$ cat src/rtl/fb_scanout.sv
// Frame-buffer scanout: 640x480@60 VGA timing over a 320x240 RGB332 buffer with
// 2x replication, RGB444 expansion and a frame-boundary front-buffer select.
module fb_scanout (
  input  logic        clk,
  input  logic        rst,
  input  logic        front_buf,
  output logic        fb_en,
  output logic [17:0] fb_addr,
  input  logic [7:0]  fb_dout,
  output logic [3:0]  vga_r,
  output logic [3:0]  vga_g,
  output logic [3:0]  vga_b,
  output logic        hsync,
  output logic        vsync,
  output logic        de,
  output logic        vblank,
  output logic        frame_done
);
  localparam logic [9:0]  H_LAST   = 10'd799;
  localparam logic [9:0]  H_ACT    = 10'd640;
  localparam logic [9:0]  HS_BEG   = 10'd656;
  localparam logic [9:0]  HS_END   = 10'd751;
  localparam logic [9:0]  V_LAST   = 10'd524;
  localparam logic [9:0]  V_ACT    = 10'd480;
  localparam logic [9:0]  VS_BEG   = 10'd490;
  localparam logic [9:0]  VS_END   = 10'd491;
  localparam logic [16:0] ROW_STEP = 17'd320;

  logic [9:0]  hc_r, vc_r, hc_nxt_s, vc_nxt_s;
  logic [16:0] row_base_r;
  logic        buf_q_r;
  logic        active_s, hs_s, vs_s, line_end_s, frame_end_s;
  logic [1:0]  de_d_r, hs_d_r, vs_d_r;

  // RGB332 -> RGB444 by replicating the top bits into the new LSBs
  function automatic logic [11:0] expand332(input logic [7:0] d);
    expand332 = {d[7:5], d[7], d[4:2], d[4], d[1:0], d[1:0]};
  endfunction

  // Timing decode and next-counter values
  always_comb begin
    line_end_s  = (hc_r == H_LAST);
    frame_end_s = line_end_s && (vc_r == V_LAST);
    active_s    = (hc_r < H_ACT) && (vc_r < V_ACT);
    hs_s        = ~((hc_r >= HS_BEG) && (hc_r <= HS_END));
    vs_s        = ~((vc_r >= VS_BEG) && (vc_r <= VS_END));
    hc_nxt_s    = line_end_s ? 10'd0 : hc_r + 10'd1;
    if (!line_end_s) begin
      vc_nxt_s = vc_r;
    end else if (vc_r == V_LAST) begin
      vc_nxt_s = 10'd0;
    end else begin
      vc_nxt_s = vc_r + 10'd1;
    end
  end

  // Counters, row base, buffer latch; handshake flags track the new counter value
  always_ff @(posedge clk) begin
    if (rst) begin
      hc_r       <= 10'd0;
      vc_r       <= 10'd0;
      row_base_r <= 17'd0;
      buf_q_r    <= 1'b0;
      vblank     <= 1'b0;
      frame_done <= 1'b0;
    end else begin
      hc_r       <= hc_nxt_s;
      vc_r       <= vc_nxt_s;
      vblank     <= (vc_nxt_s >= V_ACT);
      frame_done <= (hc_nxt_s == 10'd0) && (vc_nxt_s == V_ACT);
      if (frame_end_s) begin
        row_base_r <= 17'd0;
        buf_q_r    <= front_buf;
      end else if (line_end_s && (vc_r < V_ACT) && vc_r[0]) begin
        row_base_r <= row_base_r + ROW_STEP;
      end
    end
  end

  // Read request stage and the sync/enable delay line up to the BRAM output
  always_ff @(posedge clk) begin
    if (rst) begin
      fb_en   <= 1'b0;
      fb_addr <= 18'd0;
      de_d_r  <= 2'b00;
      hs_d_r  <= 2'b11;
      vs_d_r  <= 2'b11;
    end else begin
      fb_en   <= active_s;
      fb_addr <= active_s ? {buf_q_r, row_base_r + {8'd0, hc_r[9:1]}} : 18'd0;
      de_d_r  <= {de_d_r[0], active_s};
      hs_d_r  <= {hs_d_r[0], hs_s};
      vs_d_r  <= {vs_d_r[0], vs_s};
    end
  end

  // Output registers; color is blanked whenever the delayed enable is low
  always_ff @(posedge clk) begin
    if (rst) begin
      de                    <= 1'b0;
      hsync                 <= 1'b1;
      vsync                 <= 1'b1;
      {vga_r, vga_g, vga_b} <= 12'd0;
    end else begin
      de                    <= de_d_r[1];
      hsync                 <= hs_d_r[1];
      vsync                 <= vs_d_r[1];
      {vga_r, vga_g, vga_b} <= de_d_r[1] ? expand332(fb_dout) : 12'd0;
    end
  end
endmodule
$ cat config.mk
export PLATFORM = asap7
export DESIGN_NAME = fb_scanout
export DESIGN_NICKNAME = d
export VERILOG_FILES = /design/src/rtl/fb_scanout.sv
export SDC_FILE = /design/constraint.sdc
export NUM_CORES = 1
export LEC_CHECK = 0
export BUFFER_PORTS_ARGS = -buffer_cell BUFx2_ASAP7_75t_R
export CORE_MARGIN = 1
export CORE_UTILIZATION = 51
export CORNER = BC
export CTS_CLUSTER_DIAMETER = 20
export CTS_CLUSTER_SIZE = 28
export DETAILED_ROUTE_END_ITERATION = 6
export PLACE_DENSITY = 0.75
export SYNTH_ARGS = -nofsm -noshare
export SYNTH_HDL_FRONTEND = slang
export SYNTH_SLANG_ARGS = --single-unit
$ cat constraint.sdc
# times in ps, capacitances in fF
create_clock -name clk -period 220 [get_ports clk]
set_input_delay 33 -clock clk [delete_from_list [all_inputs] [get_ports clk]]
set_output_delay 33 -clock clk [all_outputs]
set_load 1 [all_outputs]
==> results of run 1 <==
[worst paths after layout]
check	from	end
min reg2reg	vs_d_r[1]	vsync
min	front_buf	buf_q_r
max reg2reg	hc_r[8]	row_base_r[16]
max	hc_r[8]	row_base_r[16]
[report_power, final]
part	internal, W	switching, W
logic	0.0000181	0.0000171
clock network	0.0000772	0.000189
registers	0.000475	0.00000211
total	0.000570	0.000209
[cells in the final DEF (no fill, tap or decap), types with 9 or more instances in the layout]
master	synthesis	layout
DFFHQNx1	69	67
BUFx2	14	64
INVx1	49	47
BUFx3	4	27
AND2x2	25	25
AND3x1	19	19
OR3x1	18	18
NAND2x1	17	17
NOR2x1	16	15
OAI21x1	14	14
XOR2x2	9	9
[cell type report]
cell class / instances / area share
Multi-Input combinational cell: 171 / 0.359
Clock buffer: 9 / 0.0132
Clock inverter: 7 / 0.0123
Timing Repair Buffer: 82 / 0.128
Tap cell: 66 / 0.0387
Sequential cell: 69 / 0.405
Inverter: 49 / 0.0437
[flip-flops by register name, summed over array words and instances, names as in the netlist, 2 cells and up]
register    cells
hs_d_r          2
de_d_r          2
vga_b           2
vga_g           3
vs_d_r          2
row_base_r     11
fb_addr        18
vc_r           10
vga_r           3
hc_r           10
[repair_timing]
| item | in CTS | in global routing |
|---|---|---|
| hold buffers | 9 | 0 |
| hold endpoints to repair | 9 | 0 |
| resized for setup | 0 | 1 |
| endpoints found under the setup margin | 0 | 1 |
[layer usage]
metal,wire (microns),share of wire,global-route usage,up-vias
M2,253,0.39,0.147,1384
M1,-,-,-,1119
M6,0,0,0,0
M4,50,0.077,0.0204,27
M7,0,0,0,-
M5,28,0.043,0.0362,0
M3,315,0.49,0.137,106
[through the flow]
step	utilization	cell area, sq um	cells
after detailed placement	0.595	47.8	428
after CTS	0.619	49.7	453
after global placement	0.595	47.8	428
final	0.619	49.7	453
after floorplan	-	41.9	309
after global routing	0.619	49.7	453
[worst max-delay path, cell delays in order, from the launching register on]
cell and delay [ps]:
DFFHQNx1 44, BUFx3 20, OR2x2 22, OR3x2 34
OR4x1 32, BUFx3 21, OAI21x1 10, AND3x2 20
[cells by family (layout without fill, tap and decap cells)]
kind of cell	count (synthesis)	in the layout	synth area share
AO/OA/AOI/OAI	27	27	0.0762
buffers and inverters	69	147	0.0912
XOR/XNOR	16	16	0.0618
flip-flops	69	69	0.482
AND/OR/NAND/NOR	126	126	0.279
adder cells (fa/ha/maj)	2	2	0.00978
==> reports/metrics.csv, run 1 <==
stage,metric,value,unit
routing,DR vias/cell,5.82,
cells_and_area,diode count,0,
die,die height,11.0,microns
synthesis,sequential share of the synthesized area,0.482,
synthesis,synthesized cell area,41.7,sq um
pwr,PD cells,15700,nW/um^2
cells_and_area,layout cell share with drive strength beyond 1,0.429,
worst_setup_path,Max Fanout on Critical Path,8,
synthesis,Post-Syn Area per Cell,0.135,sq um
worst_setup_path,CP startpoint kind,register,
cells_and_area,area grow syn2layout,19.2,%
synthesis,Netlist cell types,29,
routing,antenna-violating nets left,0,
die,die span in x,11.0,microns
die,initial core utilization,0.519,
sta,Tmin final,215,ps
sta,Max Fclk,4.65,GHz
die,die area,122,sq um
clock_tree,Num CTS Buffers,9,
global_route,pin count of the biggest net entering global routing,17,
routing,1st-iter DRT viols,98,
synthesis,"area leader, netlist",DFFHQNx1,
global_route,vias in the first global route,2568,
cells_and_area,fillers,408,
die,I/O pins,47,
clock_tree,CTS tree,built,
sta,Least-Margin Pin Slew,55.5,ps
cells_and_area,Multi-input gate area,17.9,sq um
worst_setup_path,CP Capture Type,register,
sta,fin. max-slew vios,0,
clock_tree,H-tree depth,3,
synthesis,Mapped Cells,309,
die,row count,33,
clock_tree,CTS Root Buffer Type,BUFx2,
synthesis,most frequent cell after synthesis,DFFHQNx1,
synthesis,Commonest cells post-synth,"DFFHQNx1 (69), INVx1 (49), AND2x2 (25)",
job,Max Cap Viol,0,
pwr,Static Leak,32.6,nW
sta,final setup fails,0,
global_route,GRT Util Overall,0.0693,
cells_and_area,Total Nets Final,395,
place,DP Worst Slack,2.26,ps
place,PortBufs,46,
clock_tree,clk sinks,69,
place,hpwl dp,484,microns
worst_setup_path,Reg2Reg Setup Slack,5,ps
clock_tree,"Clk pin slew, worst setup/hold paths",29,ps
clock_tree,Clock Latency Late Sink,48,ps
routing,Avg WL per Cell,1.43,microns
sta,Tcrit/Tclk final,0.978,
min_path,HP Class,input port to register,
pwr,Worst VDD drop,3640,uV
synthesis,ys flop type,DFFHQNx1,
synthesis,ys async rst share,0,
routing,# DRC,0,
worst_setup_path,WS Path Type,register to register,
sta,Final Hold Fails,0,
worst_setup_path,arrival time at the worst endpoint,254,ps
routing,Pre-antenna DRT Iters,4,
sta,setup TNS,0,ps
global_route,first-pass GRT wire length,1090,microns
sta,final setup margin,4.93,ps
routing,vias,2636,
min_path,WHS Path Cells,2,
place,Placer Congestion,0.491,
routing,final WL,647,microns
global_route,global route overflow,0,
sta,Worst slew margin,0.827,
worst_setup_path,worst reg-to-reg path cell count,7,
pwr,final total power,0.000779,W
worst_setup_path,worst endpoint required time,259,ps
die,Core ar.,80.4,sq um
synthesis,number of synthesis warnings,1,
clock_tree,"Setup Fix Bufs, Post-CTS",0,
sta,WHS,3.97,ps
sta,RSZ-0062 raised after global routing,false,
sta,Final Skew,4.43,ps
outcome,outcome,finished clean,
synthesis,Post-Syn Nets,322,
synthesis,main area contributors after synthesis,"DFFHQNx1 (48%), AND2x2 (5.2%), INVx1 (5.1%)",
clock_tree,CTS Buffer Depth,2,
cells_and_area,register area,20.1,sq um
synthesis,post-synth top area share,0.482,
synthesis,Synth Register Bits,69,
Power figures use the tool's default switching activity.
==> run 2: changes to the inputs <==
--- a/config.mk
+++ b/config.mk
@@ -13,6 +13,7 @@
 export CTS_CLUSTER_SIZE = 28
 export DETAILED_ROUTE_END_ITERATION = 6
 export PLACE_DENSITY = 0.75
+export RECOVER_POWER = 50
 export SYNTH_ARGS = -nofsm -noshare
 export SYNTH_HDL_FRONTEND = slang
 export SYNTH_SLANG_ARGS = --single-unit
==> run 2 against run 1 <==
Against the previous run:
- non-clock buffer count did not move
- flip-flop and latch count stayed put
- die area unchanged
- combinational power decreased by 1%
- critical path type unchanged
- largest cell class unchanged
- highest routed layer unchanged
==> reports/metrics.csv, run 2 (same netlist as run 1, synthesis figures left out) <==
stage,metric,value,unit,change
global_route,GR Util M2,0.147,,unchanged
global_route,M4 Use GR,0.0204,,unchanged
sta,Final Hold Fails,0,,unchanged
sta,Tmin final,215,ps,-0.0129 ps
pwr,Static Leak,32.4,nW,-0.65%
worst_setup_path,CP Capture Type,register,,
cells_and_area,area grow syn2layout,19.0,%,
clock_tree,CTS tree,built,,
pwr,Worst VDD drop,3650,uV,about the same
die,die span in x,11.0,microns,unchanged
min_path,HP Class,input port to register,,
pwr,Comb power frac,0.045,,about the same
clock_tree,"Clk pin slew, worst setup/hold paths",29,ps,about the same
place,placed insts,428,,unchanged
routing,Pre-antenna DRT Iters,4,,unchanged
clock_tree,"Setup Fix Bufs, Post-CTS",0,,unchanged
worst_setup_path,crit-path cells,BUFx3 > OR2x2 > OR3x2 > OR4x1 > BUFx3 > OAI21x1 > AND3x2,,
cells_and_area,Layout Cells excl Fill,453,,unchanged
worst_setup_path,arrival time at the worst endpoint,254,ps,about the same
cells_and_area,diode count,0,,unchanged
die,initial core utilization,0.519,,unchanged
sta,Worst slew margin,0.827,,about the same
place,Placer Congestion,0.491,,unchanged
worst_setup_path,CP startpoint kind,register,,
die,I/O pins,47,,unchanged
pwr,sw frac,0.268,,+0.000440
place,Area after DPL,47.8,sq um,unchanged
cells_and_area,"commonest non-fill, non-tap cell in the layout",BUFx2,,
sta,final setup fails,0,,unchanged
sta,WHS,3.94,ps,-0.0364 ps
die,row count,33,,unchanged
global_route,M3 GRT Util,0.137,,unchanged
die,die area,122,sq um,unchanged
place,PortBufs,46,,unchanged
clock_tree,Clock Latency Late Sink,48,ps,about the same
routing,1st-iter DRT viols,98,,unchanged
min_path,WHS Path Cells,2,,unchanged
cells_and_area,most frequent cells in the layout,"BUFx2 (69), DFFHQNx1 (67), INVx1 (47), AND2x2 (25), BUFx3 (22)",,
clock_tree,clk sinks,69,,unchanged
sta,fin. max-slew vios,0,,unchanged
global_route,vias in the first global route,2568,,unchanged
cells_and_area,layout cell share with drive strength beyond 1,0.429,,unchanged
sta,RSZ-0062 raised after global routing,false,,
worst_setup_path,Crit-path slowest cell,DFFHQNx1,,
global_route,GRT Util Overall,0.0693,,unchanged
routing,DR vias/cell,5.80,,-0.34%
global_route,Top Usage Layer GRT,M2,,
cells_and_area,fin area,49.7,sq um,-0.15%
place,hpwl dp,484,microns,unchanged
die,die height,11.0,microns,unchanged
global_route,pin count of the biggest net entering global routing,17,,unchanged
pwr,Psw,0.000209,W,+0.15%
global_route,global route overflow,0,,unchanged
sta,Max Fclk,4.65,GHz,about the same
worst_setup_path,cell repeated most along the worst path,BUFx3,,
routing,final WL,645,microns,-0.31%
worst_setup_path,Max Fanout on Critical Path,8,,unchanged
pwr,sequential share of power,0.612,,about the same
pwr,Cell Int Power,0.000570,W,about the same
routing,Avg WL per Cell,1.42,microns,-0.31%
cells_and_area,final core occ,0.618,,-0.000907
outcome,outcome,finished clean,,
pwr,final total power,0.000779,W,about the same
clock_tree,Num CTS Buffers,9,,unchanged
sta,Final Skew,4.41,ps,-0.0135 ps
worst_setup_path,worst endpoint required time,259,ps,about the same
clock_tree,CTS Root Buffer Type,BUFx2,,
global_route,first-pass GRT wire length,1090,microns,unchanged
clock_tree,H-tree depth,3,,unchanged
routing,antenna-violating nets left,0,,unchanged
cells_and_area,max reg flops,18,,unchanged
cells_and_area,Total Nets Final,395,,unchanged
worst_setup_path,Slowest Stage Delay on Critical Path,44,ps,about the same
routing,# DRC,0,,unchanged
pwr,PD cells,15700,nW/um^2,+0.13%
job,Max Cap Viol,0,,unchanged
worst_setup_path,WS Path Type,register to register,,
clock_tree,CTS Buffer Depth,2,,unchanged
worst_setup_path,worst reg-to-reg path cell count,7,,unchanged
pwr,Clock power frac,0.343,,about the same
cells_and_area,largest register by flop count,fb_addr,,
sta,Least-Margin Pin Slew,55.5,ps,+0.00119 ps
die,Core ar.,80.4,sq um,unchanged
routing,vias,2627,,-0.34%
sta,Tcrit/Tclk final,0.978,,about the same
cells_and_area,Top Registers,"fb_addr (18), row_base_r (11)",,
run 2: cell types whose count changed in the layout (fill, tap and decap cells not counted):
| cell | change |
|---|---|
| BUFx2 | +5 |
| BUFx3 | -5 |
run 2: through the flow:
| step | TNS (ps) | setup WS [ps] |
|---|---|---|
| after floorplan | -39.5 | -19.7 |
| after global placement | 0 | 5.87 |
| after detailed placement | 0 | 2.26 |
| after CTS | 0 | 3.02 |
| after global routing | 0 | 0.312 |
| final | 0 | 4.95 |
run 2: final cells by class:
cell class	instances	area, sq um
sequential	69	20.1
inverter	49	2.17
clock buffer	9	0.656
multi-input combinational	171	17.9
fill	413	30.7
clock inverter	7	0.612
timing repair buffer	82	6.30
tap	66	1.92
run 2: worst paths after layout:
path | to | from | slack [ps]
worst max-delay path | row_base_r[16] | hc_r[8] | 5
worst min-delay path | buf_q_r | front_buf | 4
worst max register to register | row_base_r[16] | hc_r[8] | 5
worst min register to register | vsync | vs_d_r[1] | 28
run 2: power by group through the flow:
stage | Combinational (W) | Clock (W) | Sequential [W]
2_1_floorplan | 0.0000181 | 0 | 0.000498
3_3_place_gp | 0.0000318 | 0 | 0.000496
3_5_place_dp | 0.0000321 | 0 | 0.000496
4_1_cts | 0.0000356 | 0.000270 | 0.000477
5_1_grt | 0.0000368 | 0.000285 | 0.000477
6_report | 0.0000347 | 0.000267 | 0.000477
run 2: what timing repair did:
action,CTS,global route
hold endpoints to repair,9,0
gates resized for setup,0,1
hold buffers,9,0
endpoints found under the setup margin,0,1
run 2: worst max-delay path: cells and delay by family, from the launching register on:
| kind | cells | cell delay, ps |
|---|---|---|
| AOI/OAI and AO/OA | 1 | 10 |
| DFF | 1 | 44 |
| buffers and inverters | 2 | 41 |
| and+or+nand+nor | 4 | 108 |
run 2: layer usage:
metal / part of all wire / wire length, microns
M2: 0.39 / 252
M3: 0.49 / 315
M4: 0.074 / 48
M5: 0.043 / 28
M6: 0 / 0
M7: 0 / 0
==> run 3: changes to the inputs <==
--- a/config.mk
+++ b/config.mk
@@ -7,12 +7,11 @@
 export LEC_CHECK = 0
 export BUFFER_PORTS_ARGS = -buffer_cell BUFx2_ASAP7_75t_R
 export CORE_MARGIN = 1
-export CORE_UTILIZATION = 51
+export CORE_UTILIZATION = 57
 export CORNER = BC
 export CTS_CLUSTER_DIAMETER = 20
-export CTS_CLUSTER_SIZE = 28
 export DETAILED_ROUTE_END_ITERATION = 6
-export PLACE_DENSITY = 0.75
+export PLACE_DENSITY = 0.79
 export RECOVER_POWER = 50
 export SYNTH_ARGS = -nofsm -noshare
 export SYNTH_HDL_FRONTEND = slang
==> constraint.sdc (replaced) <==
# times in ps, capacitances in fF
create_clock -name clk -period 230 [get_ports clk]
set_input_delay 34.5 -clock clk [delete_from_list [all_inputs] [get_ports clk]]
set_output_delay 34.5 -clock clk [all_outputs]
set_load 1 [all_outputs]
==> run 3 against run 2 <==
Against the previous run:
- combinational power is 4% lower
- hold slack better by 1.5 ps
- power is 3.1% higher
- die area is 8.7% lower
- non-clock buffer count stayed put
- largest power group unchanged
- design area is 0.56% higher
- final cell count is 0.88% lower
- register-to-register slack better by 6 ps
==> reports/metrics.csv, run 3 (same netlist as run 1, synthesis figures left out) <==
stage,metric,value,unit,change
cells_and_area,Top Registers,"fb_addr (18), row_base_r (11)",,
worst_setup_path,CP Capture Type,register,,
min_path,HP Class,input port to register,,
sta,Final Skew,4.88,ps,+0.469 ps
routing,antenna-violating nets left,0,,unchanged
worst_setup_path,CP startpoint,row_base_r[7],,
clock_tree,CTS Root Buffer Type,BUFx2,,
routing,1st-iter DRT viols,50,,-49%
sta,RSZ-0062 raised after global routing,false,,
worst_setup_path,arrival time at the worst endpoint,257,ps,+3 ps
clock_tree,clk sinks,69,,unchanged
global_route,vias in the first global route,2619,,+2.0%
cells_and_area,diode count,0,,unchanged
cells_and_area,"commonest non-fill, non-tap cell in the layout",BUFx2,,
pwr,Static Leak,32.9,nW,+1.4%
global_route,GRT Util Overall,0.0766,,+0.00735
sta,Least-Margin Pin Slew,55.5,ps,-0.00323 ps
global_route,first-pass GRT wire length,1110,microns,+1.6%
worst_setup_path,CP startpoint kind,register,,
clock_tree,CTS tree,built,,
place,Area after DPL,47.7,sq um,-0.15%
die,I/O pins,47,,unchanged
global_route,global route overflow,0,,unchanged
worst_setup_path,worst endpoint required time,268,ps,+9 ps
pwr,Cell Int Power,0.000613,W,+7.6%
clock_tree,Clock Latency Late Sink,47,ps,about the same
cells_and_area,most frequent cells in the layout,"BUFx2 (70), DFFHQNx1 (68), INVx1 (48), AND2x2 (25), BUFx3 (20)",,
die,initial core utilization,0.588,,+0.0687
worst_setup_path,Max Fanout on Critical Path,2,,-6
die,Core ar.,71.0,sq um,-12%
sta,final setup margin,11.1,ps,+6.17 ps
die,row count,31,,-6.1%
place,DP Worst Slack,10.5,ps,+8.19 ps
clock_tree,CTS Buffer Depth,2,,unchanged
sta,Tcrit/Tclk final,0.952,,-0.0258
clock_tree,PostCTS Resize Cnt,0,,unchanged
cells_and_area,fin area,50.0,sq um,+0.56%
cells_and_area,area grow syn2layout,19.7,%,
sta,Tmin final,219,ps,+3.83 ps
sta,fin. max-slew vios,0,,unchanged
place,PortBufs,46,,unchanged
pwr,sequential share of power,0.568,,-0.044
sta,Worst slew margin,0.827,,about the same
cells_and_area,largest register by flop count,fb_addr,,
worst_setup_path,RR Endpoint,fb_addr[16],,
pwr,Clock power frac,0.391,,+0.048
clock_tree,"Setup Fix Bufs, Post-CTS",0,,unchanged
min_path,hold path start,front_buf,,
routing,Avg WL per Cell,1.44,microns,+0.89%
clock_tree,H-tree depth,3,,unchanged
pwr,Psw,0.000190,W,-9.0%
die,die height,10.6,microns,-4.4%
outcome,outcome,finished clean,,
cells_and_area,Layout Cells excl Fill,449,,-0.88%
min_path,hold worst-path end,buf_q_r,,
die,die area,111,sq um,-8.7%
place,hpwl dp,476,microns,-1.5%
sta,Max Fclk,4.57,GHz,-1.8%
clock_tree,"Hold-fix buffers, CTS",8,,-1
min_path,WHS Path Cells,2,,unchanged
sta,Final Hold Fails,0,,unchanged
worst_setup_path,Reg2Reg Setup Slack,11,ps,+6 ps
pwr,Comb power frac,0.041,,-0.004
die,die span in x,10.6,microns,-4.4%
clock_tree,Num CTS Buffers,9,,unchanged
cells_and_area,max reg flops,18,,unchanged
routing,Pre-antenna DRT Iters,4,,unchanged
place,placed insts,424,,-0.93%
place,Placer Congestion,0.503,,+2.6%
worst_setup_path,reg2reg start,row_base_r[7],,
pwr,Worst VDD drop,3370,uV,-7.7%
routing,final WL,645,microns,unchanged
cells_and_area,layout cell share with drive strength beyond 1,0.424,,-0.00517
clock_tree,"Clk pin slew, worst setup/hold paths",28,ps,about the same
routing,# DRC,0,,unchanged
routing,vias,2674,,+1.8%
cells_and_area,Total Nets Final,395,,unchanged
worst_setup_path,worst reg-to-reg path cell count,9,,+2
sta,final setup fails,0,,unchanged
worst_setup_path,WS Path Type,register to register,,
routing,DR vias/cell,5.96,,+2.7%
job,Max Cap Viol,0,,unchanged
pwr,sw frac,0.237,,-0.0316
pwr,PD cells,16100,nW/um^2,+2.5%
global_route,pin count of the biggest net entering global routing,18,,+1
==> run 3: cell count changes in the layout (fill, tap and decap cells not counted), moves of 2 or more <==
cell,delta
BUFx4f,+2
BUFx3,-2
INVx3,-3
BUFx12,+2
==> run 3: critical path, stage by stage (launching register included) <==
cell and delay, ps:
DFFHQNx1 43, INVx1 18, FAx1 18, INVx1 14, FAx1 17, OR3x1 26, OR2x2 19, OR2x2 18
XOR2x2 24, AND2x2 14
==> run 3: layer usage <==
layer / vias to the layer above / wire [microns] / track usage
M3: 126 / 304 / 0.151
M6: 0 / 0 / 0
M4: 30 / 57 / 0.0248
M7: - / 0 / 0
M1: 1118 / - / -
M2: 1400 / 258 / 0.167
M5: 0 / 24 / 0.0319
==> run 3: worst max path at each step <==
stage                  endpoint  slack (ps)  cells after the start
floorplan           fb_addr[16]         -10                      9
global placement    fb_addr[16]          14                      9
detailed placement  fb_addr[16]          10                      9
CTS                 fb_addr[16]          11                      9
global route        fb_addr[16]           3                      9
finish              fb_addr[16]          11                      9
==> run 3: area by class of cell <==
cell class	instances	area [sq um]
Multi-Input combinational cell	171	17.9
Sequential cell	69	20.1
Clock buffer	13	1.36
Clock inverter	3	0.292
Fill cell	373	21.0
Tap cell	62	1.81
Timing Repair Buffer	82	6.34
Inverter	49	2.16
==> run 3: stage by stage <==
stage | util | setup TNS, ps | total power [W] | hold WS (ps)
6_report | 0.704 | 0 | 0.000803 | 5.41
4_1_cts | 0.704 | 0 | 0.000805 | 0.0795
5_1_grt | 0.704 | 0 | 0.000822 | 2.76
3_5_place_dp | 0.673 | 0 | 0.000505 | 30.6
3_3_place_gp | 0.673 | 0 | 0.000504 | 30.6
2_1_floorplan | - | -9.88 | 0.000493 | 29.7
==> run 3: power by group through the flow <==
stage          logic [W]  clock network, W  registers, W
2_1_floorplan  0.0000173                 0      0.000476
3_3_place_gp   0.0000302                 0      0.000474
3_5_place_dp   0.0000306                 0      0.000474
4_1_cts        0.0000337          0.000316      0.000456
5_1_grt        0.0000350          0.000331      0.000456
6_report       0.0000332          0.000314      0.000456
